[config.mk]
export PLATFORM = asap7
export DESIGN_NAME = softreg_endpoint_flat
export DESIGN_NICKNAME = d
export VERILOG_FILES = /design/src/rtl/softreg_endpoint_pkg.sv /design/src/rtl/softreg_endpoint_if.sv /design/src/rtl/softreg_resp_pipe.sv /design/src/rtl/softreg_endpoint.sv /design/src/flat_wrapper.sv
export SDC_FILE = /design/constraint.sdc
export NUM_CORES = 2
export LEC_CHECK = 0
export BUFFER_PORTS_ARGS = -buffer_cell BUFx2_ASAP7_75t_R
export CAP_MARGIN = 20
export CORE_AREA = 1 1 43.6 43.8
export CORNER = BC
export DETAILED_ROUTE_END_ITERATION = 6
export DIE_AREA = 0 0 44.6 44.8
export PLACE_DENSITY = 0.75
export SYNTH_ARGS = -nofsm -noshare
export SYNTH_HDL_FRONTEND = slang
export SYNTH_HIERARCHICAL = 1
export SYNTH_MINIMUM_KEEP_SIZE = 0
export SYNTH_SLANG_ARGS = --single-unit
[constraint.sdc]
# times in ps, capacitances in fF
create_clock -name clk -period 350 [get_ports clk]
set_input_delay 17.5 -clock clk [delete_from_list [all_inputs] [get_ports clk]]
set_output_delay 17.5 -clock clk [all_outputs]
set_load 10 [all_outputs]
[src/rtl/softreg_endpoint_pkg.sv]
// softreg_endpoint_pkg: shell-wide soft-register channel types (package ShellTypes)
//   SoftRegReq               host request: valid, isWrite, addr (64-bit word index), data
//   SoftRegResp              read response: valid, data
//   SOFTREG_ERR_PATTERN      read data returned for out-of-range reads when SOFTREG_ERR_RESP_EN is defined
//   SOFTREG_MAX_READ_LATENCY largest supported response latency
package ShellTypes;
  typedef struct packed {
    logic        valid;
    logic        isWrite;
    logic [63:0] addr;
    logic [63:0] data;
  } SoftRegReq;
  typedef struct packed {
    logic        valid;
    logic [63:0] data;
  } SoftRegResp;
  localparam logic [63:0] SOFTREG_ERR_PATTERN = 64'hDEAD_BEEF_DEAD_BEEF;
  localparam int unsigned SOFTREG_MAX_READ_LATENCY = 4;
endpackage

[src/rtl/softreg_endpoint_if.sv]
// softreg_endpoint_if: SoftRegReq/SoftRegResp channel between shell (master) and role endpoint (slave)
//   softreg_req   request from the host side, no backpressure
//   softreg_resp  read response from the endpoint
interface softreg_endpoint_if;
  import ShellTypes::*;
  SoftRegReq  softreg_req;
  SoftRegResp softreg_resp;
  modport master (output softreg_req, input softreg_resp);
  modport slave (input softreg_req, output softreg_resp);
endinterface

[src/rtl/softreg_resp_pipe.sv]
// softreg_resp_pipe: valid/data delay line of DEPTH registered stages with synchronous clear
//   clk, rst            clock, synchronous active-high clear of every stage
//   in_valid, in_data   response launched this cycle
//   out_valid, out_data response DEPTH cycles later; data is 0 whenever valid is 0
module softreg_resp_pipe #(
  parameter int unsigned DEPTH = 2
) (
  input  logic        clk,
  input  logic        rst,
  input  logic        in_valid,
  input  logic [63:0] in_data,
  output logic        out_valid,
  output logic [63:0] out_data
);
  logic [DEPTH-1:0] v;
  logic [63:0]      d [DEPTH];
  always_ff @(posedge clk) begin
    if (rst) begin
      v <= '0;
      for (int i = 0; i < int'(DEPTH); i++) d[i] <= '0;
    end else begin
      v[0] <= in_valid;
      d[0] <= in_valid ? in_data : '0;
      for (int i = 1; i < int'(DEPTH); i++) begin
        v[i] <= v[i-1];
        d[i] <= d[i-1];
      end
    end
  end
  assign out_valid = v[DEPTH-1];
  assign out_data  = d[DEPTH-1];
endmodule

[src/rtl/softreg_endpoint.sv]
// softreg_endpoint: host soft-register responder with control bank, status word and cycle counter
//   clk, rst      shell clock, synchronous active-high reset
//   sr            SoftRegReq in / SoftRegResp out (slave modport)
//   status_in     read-only status word
//   reg_out       control registers, register i at [64*i +: 64]
//   reg_wr_pulse  one-cycle pulse per register the cycle after it is written
// Optional macro SOFTREG_ERR_RESP_EN: error pattern on out-of-range reads plus a
// saturating out-of-range access counter readable at idx NUM_REGS+2.
module softreg_endpoint
  import ShellTypes::*;
#(
  parameter int unsigned NUM_REGS     = 16,
  parameter logic [31:0] BASE_ADDR    = 32'h0,
  parameter int unsigned READ_LATENCY = 2
) (
  input  logic                     clk,
  input  logic                     rst,
  softreg_endpoint_if.slave        sr,
  input  logic [63:0]              status_in,
  output logic [NUM_REGS*64-1:0]   reg_out,
  output logic [NUM_REGS-1:0]      reg_wr_pulse
);
  localparam logic [31:0] STAT_IDX = 32'(NUM_REGS);
  localparam logic [31:0] CNT_IDX  = STAT_IDX + 32'd1;
  SoftRegReq   req;
  logic [31:0] idx;
  logic        wr;
  logic        rd;
  logic        resp_valid;
  logic [63:0] cnt;
  logic [63:0] rd_data;
  logic [63:0] resp_data;
  logic        unused_addr_hi;
  assign req = sr.softreg_req;
  // a wrapping subtraction lands far above the map, so it decodes as out of range
  assign idx = req.addr[31:0] - BASE_ADDR;
  assign wr  = req.valid & req.isWrite;
  assign rd  = req.valid & ~req.isWrite;
  assign unused_addr_hi = ^req.addr[63:32];
  always_ff @(posedge clk) begin
    if (rst) begin
      reg_out      <= '0;
      reg_wr_pulse <= '0;
      cnt          <= '0;
    end else begin
      cnt          <= (wr && idx == CNT_IDX) ? '0 : cnt + 64'd1;
      reg_wr_pulse <= '0;
      for (int i = 0; i < int'(NUM_REGS); i++) begin
        if (wr && idx == 32'(i)) begin
          reg_out[64*i +: 64] <= req.data;
          reg_wr_pulse[i]     <= 1'b1;
        end
      end
    end
  end
`ifdef SOFTREG_ERR_RESP_EN
  localparam logic [31:0] ERR_IDX = STAT_IDX + 32'd2;
  logic [15:0] err_cnt;
  always_ff @(posedge clk) begin
    if (rst) err_cnt <= '0;
    else err_cnt <= (wr && idx == ERR_IDX) ? '0 :
                    (req.valid && idx > ERR_IDX && err_cnt != '1) ? err_cnt + 16'd1 : err_cnt;
  end
`endif
  // read data is taken from the values visible in the request cycle
  always_comb begin
`ifdef SOFTREG_ERR_RESP_EN
    rd_data = SOFTREG_ERR_PATTERN;
`else
    rd_data = '0;
`endif
    for (int i = 0; i < int'(NUM_REGS); i++) if (idx == 32'(i)) rd_data = reg_out[64*i +: 64];
    if (idx == STAT_IDX) rd_data = status_in;
    if (idx == CNT_IDX) rd_data = cnt;
`ifdef SOFTREG_ERR_RESP_EN
    if (idx == ERR_IDX) rd_data = {48'h0, err_cnt};
`endif
  end
  softreg_resp_pipe #(.DEPTH(READ_LATENCY)) u_pipe (
    .clk       (clk),
    .rst       (rst),
    .in_valid  (rd),
    .in_data   (rd_data),
    .out_valid (resp_valid),
    .out_data  (resp_data)
  );
  assign sr.softreg_resp = '{valid: resp_valid, data: resp_data};
endmodule

[src/flat_wrapper.sv]
// flat-port wrapper written by rule: the top's interface ports become plain ports
module softreg_endpoint_flat import ShellTypes::*;
#(
  parameter int unsigned NUM_REGS     = 16,
  parameter logic [31:0] BASE_ADDR    = 32'h0,
  parameter int unsigned READ_LATENCY = 2
)
  (clk, rst, status_in, reg_out, reg_wr_pulse, sr_softreg_req, sr_softreg_resp);
  softreg_endpoint_if sr_i ();
  input  logic clk;
  input  logic rst;
  input  logic [63:0] status_in;
  output logic [NUM_REGS*64-1:0] reg_out;
  output logic [NUM_REGS-1:0] reg_wr_pulse;
  input wire logic [$bits(sr_i.softreg_req)-1:0] sr_softreg_req;
  output wire logic [$bits(sr_i.softreg_resp)-1:0] sr_softreg_resp;
  assign sr_i.softreg_req = sr_softreg_req;
  assign sr_softreg_resp = sr_i.softreg_resp;
  softreg_endpoint #(.NUM_REGS(NUM_REGS), .BASE_ADDR(BASE_ADDR), .READ_LATENCY(READ_LATENCY)) u_core (.clk(clk), .rst(rst), .sr(sr_i), .status_in(status_in), .reg_out(reg_out), .reg_wr_pulse(reg_wr_pulse));
endmodule
# [Yosys cells after proc, flatten, opt, wreduce, memory -nomap -nowiden]
# Memories as Yosys holds them, arrays and structs flattened.
# Cells that the tools add are included.
[word_totals] memories=1 in_bits=196 mem_bits_rw=128 wordCells=102 register_bits=1106 out_inout_bits=1105
[memory_table] name="u_core.u_pipe.d" words=2 word_bits=64 read_ports=2 rd_ports_with_merged_regs=0 wr=2 line="softreg_resp_pipe.sv:16" source="logic [63:0] d [DEPTH];"
[op_classes] eq_ne=17 addsub=1 bitwise_logic=5 reduce_logical=19 mux=40
[ops] operator="64-bit 2-to-1 mux" count=21
[ops] operator="32-bit by 4-bit equality test with 1-bit output, second input constant" count=8
[ops] operator="32-bit by 3-bit equality test with 1-bit output, second input constant" count=4
[ops] operator="64-bit by 1-bit adder with 64-bit output, second input constant" count=1
[ops] operator="32-bit by 2-bit equality test with 1-bit output, second input constant" count=2
[ops] operator="32-bit by 5-bit equality test with 1-bit output, second input constant" count=2
[ops] operator="32-bit by 1-bit equality test with 1-bit output, second input constant" count=1
[ops] operator="32-bit zero test" count=1
[ops] operator="1-bit 2-to-1 mux" count=19
[ops] operator="1-bit logical AND" count=17
[ops] operator="1-bit AND" count=2
[ops] operator="1-bit bitwise OR" count=2
[ops] operator="2-bit OR reduction" count=1
[ops] operator="1-bit inverter" count=1

# [Depth between registers and ports, before layout]
[logic_depth] word_depth=21 mapped_depth=12 mapped_depth_nobuf=8

# [Modules after synthesis]
# The synthesis kept the hierarchy.
[modules_own_cells] module="softreg_endpoint" cells_each=6192 n_inst=1 area_each_um2=780.774 seq_area_each_um2=321.926
[modules_own_cells] module="softreg_resp_pipe" cells_each=411 n_inst=1 area_each_um2=65.435 seq_area_each_um2=37.908

# [Least setup slack after synthesis]
# Ideal clock, no wire load.
[synth_timing] kind="flip-flop to flip-flop" start="reg u_core.cnt[0]" end="reg u_core.cnt[52]" path_stages_with_launch=10 t_required_ps=335.1 period_less_slack_ps=299.3 path_buffers=2 setup_slack_ps=50.7 setup_time_ps=14.9 arrival_ps=284.4 path_cell_list="DFFHQNx1 > OR5x2 > OR3x1 > BUFx6f > OR3x1 > BUFx6f > OR4x1 > OR4x1 > XOR2x2 > AND2x4"
[synth_between] elab_chain_cells=1
[synth_lines] element="start: declaration" line="softreg_endpoint.sv:30" source="logic [63:0] cnt;"
[synth_lines] element="start signal: assignment" line="softreg_endpoint.sv:46" source="cnt <= (wr && idx == CNT_IDX) ? '0 : cnt + 64'd1;"
[synth_lines] element="64-bit by 1-bit adder with 64-bit output" line="softreg_endpoint.sv:46"
# No other way between the ends.
# A chain may end at the register's enable or synchronous reset.

# [Final worst setup path]
# Same ends and word-level chain as after synthesis.

==> summary.txt <==
Placement
  • Placed cells: 7,900
  • DPL Wire Length: 29,440 um
  • Pre-CTS setup slack: -14.86 ps
  • Gpl congestion: 0.6954
  • I/O Buffers: 1,268

Yosys
  • Post-Syn Instances: 6,603
  • Avg Cell Area, Syn: 0.1282 um2
  • Mapped Area: 846.2 um2
  • Area leader, netlist: DFFHQNx1
  • Synth top area cells: DFFHQNx1 (43%), OA211x2 (15%), NAND2x1 (11%)
  • Post-synthesis sequential area ratio: 42.52%
  • Synth unique cells: 47
  • Area share of the largest cell type after synthesis: 42.52%
  • Synth Register Bits: 1,234
  • Ys flop type: DFFHQNx1
  • Share of flip-flops with an asynchronous set or reset: 0%
  • Syn Nets: 6,799
  • Synth warnings: 34

Die
  • FP Rows: 158
  • Die Area: 1998 um2
  • Die Wd: 44.60 um
  • DIE HEIGHT: 44.80 um
  • Initial Util: 46.62%
  • Core footprint: 1815 um2
  • I/O pin cnt: 1,301

Route
  • M2 WL: 11,620 um
  • Antenna-violating nets left: 0
  • M4 routed WL: 8694 um
  • Vias per inst: 9.178
  • Starting DRC count in detailed routing: 2,677
  • Wire length per cell: 4.556 um
  • Final wirelength: 38,470 um
  • Final routed DRC violation total: 0
  • DR WL M3: 16,220 um
  • Detailed-route via count: 77,500
  • Initial DRT Pass Iterations: 6

Cells and area
  • Register Area: 359.8 um2
  • Commonest non-fill, non-tap cell in the layout: BUFx2
  • Non-filler instance count after layout: 8,444
  • Final core utilization: 55.09%
  • Final net count: 8,196
  • Share of post-route cells with drive strength above 1: 47.73%
  • # fillers: 9,083
  • Area Overhead vs Synth: 18.18%
  • Multi-input gate area: 384.7 um2
  • Antenna diodes: 0
  • Commonest cells after routing, fill and taps aside: BUFx2 (1,710), DFFHQNx1 (1,234), INVx1 (1,149), NAND2x1 (1,086), OA211x2 (1,079)

Setup path
  • CP startpoint: u_core/cnt[0]
  • Max Fanout on Critical Path: 7
  • CP Buf/Inv Count: 0
  • Crit. End Element: register
  • Critical path arrival: 385 ps
  • CP Class: reg -> reg
  • Crit-path slowest cell: DFFHQNx1
  • Worst-path cell chain: OR5x2 -> OR3x1 -> OR3x1 -> OR4x1 -> OR4x1 -> XOR2x2 -> AND2x4
  • CP Data Required Time: 419 ps
  • Worst reg2reg startpoint: u_core/cnt[0]
  • Startpoint types: register
  • CP peak stage delay: 55 ps
  • Crit path max-delay family: simple AND/OR/NAND/NOR gates

Power and ir drop
  • Worst VDD drop: 6.986 mV
  • LEAKAGE: 706.6 nW
  • Pwr dens: 10,480 nW/um2
  • Overall power: 10.48 mW

CTS
  • H-tree depth: 2
  • CTS sink cnt: 1,234
  • Clk pin slew, worst setup/hold paths: 17 ps
  • CTS buffer count: 61
  • Post-CTS setup buffers: 0
  • Clock Tree Buf Depth: 3
  • Later-pin clock latency in the skew report: 83 ps
  • Clock root buffer: BUFx16f
  • CTS tree: built

Min path
  • Hold_sp: status_in[9]
  • Hold Crit Class: in -> reg

STA
  • Final Worst Setup Slack: 34.16 ps
  • Final period utilization: 90.24%
  • RSZ-0062 raised after global routing: no
  • Slew Viols, Final: 0
  • Final setup fails: 0
  • Final hold vios: 0
  • Fmax: 3.166 GHz
  • Max-slew headroom: 30.49%
  • Clk_skew: 11.80 ps
  • Fin crit period: 315.8 ps
  • Worst Tran Pin Value: 222.4 ps

Global routing
  • Number of global-route vias before repair: 63,960
  • Largest net degree at the start of global routing: 136
  • Total GRT Usage: 21.75%
  • GR Overflow Total: 0
  • Wire length of the first global-routing pass: 49,930 um

Outcome
  • Status: complete, no violations

Job
  • Max Cap Violations: 0
## Yosys cell counts (4+ instances only)
master	number
DFFHQNx1	1234
INVx1	1151
NAND2x1	1086
OA211x2	1079
BUFx2	640
OA22x2	218
NOR2x1	122
OA21x2	106
AO21x1	104
AND3x1	96
OR4x1	73
OR2x2	69
OA222x2	66
OR3x1	66
OR5x1	58
AND3x4	49
AND4x1	46
OAI22x1	46
OAI21x1	36
AND2x2	35
AO22x1	35
OA33x2	35
BUFx3	28
AOI21x1	15
OA221x2	15
AND5x1	14
AOI221x1	8
XNOR2x2	8
AO32x1	7
BUFx4f	7
XOR2x2	7
NAND3x1	6
AOI22x1	5
BUFx12f	5
NOR3x1	5
OR2x4	5
BUFx6f	4
## area by class of cell
class                           instances  share of cell area (%)
Multi-Input combinational cell       3533                   38.47
Sequential cell                      1234                   35.98
Timing Repair Buffer                 2018                   15.92
Inverter                             1152                   5.044
Clock buffer                           95                   3.207
Tap cell                              396                   1.155
Clock inverter                         16                  0.2274
## state kept, by name, summed over array words and instances, names as in the netlist
register	cells
u_core/u_pipe/d	128
u_core/u_pipe/v	2
u_core/reg_wr_pulse	16
u_core/cnt	64
u_core/reg_out	1024
## report_power, final
part | total (mW) | switching [mW] | internal [mW] | leakage [nW]
Sequential | 5.31 | 0.00219 | 5.30 | 204
Clock | 4.75 | 2.00 | 2.76 | 33.9
Combinational | 0.423 | 0.285 | 0.138 | 469
## final timing paths
check	end	slack (ps)	cells after the start
max	u_core/cnt[52]	34	7
min	u_core/u_pipe/d[0][9]	7	6
max reg2reg	u_core/cnt[52]	34	7
min reg2reg	u_core/u_pipe/d[0][120]	27	1
## stage by stage
step                      instance area, um2  TNS (ps)  hold WS (ps)
after floorplan                        846.2         0         28.58
after global placement                 934.2    -18.59         33.36
after detailed placement               934.2    -26.15         33.14
after CTS                               1000         0       0.07708
after global routing                    1000         0         3.900
final                                   1000         0         7.410
## worst min-delay path: cells and delay by family
| kind | cells | cell delay [ps] |
|---|---|---|
| compound gates | 2 | 16 |
| buf+inv | 2 | 25 |
| simple gates | 2 | 42 |
## metal layers
metal  share of wire, %  global-route usage (%)  vias to the layer above
M1                    -                       -                    25030
M2                   30                   46.89                    40980
M3                   42                   38.99                     9814
M4                   23                   16.32                     1584
M5                  4.7                   5.636                       95
M6                 0.31                  0.1222                        4
M7                0.029                 0.05526                        -
## cells by family after synthesis
kind of cell,share of synthesized area [%]
XOR/XNOR,0.3050
buffers and inverters,12.08
AND/OR/NAND/NOR,19.26
AO/OA/AOI/OAI,25.84
flip-flops,42.52
## what timing repair did
| action | 4_1_cts | 5_1_grt |
|---|---|---|
| hold endpoints to repair | 1149 | 0 |
| hold buffers | 433 | 0 |
| resized for setup | 0 | 0 |
No activity file was read; power rests on OpenSTA's default activity.
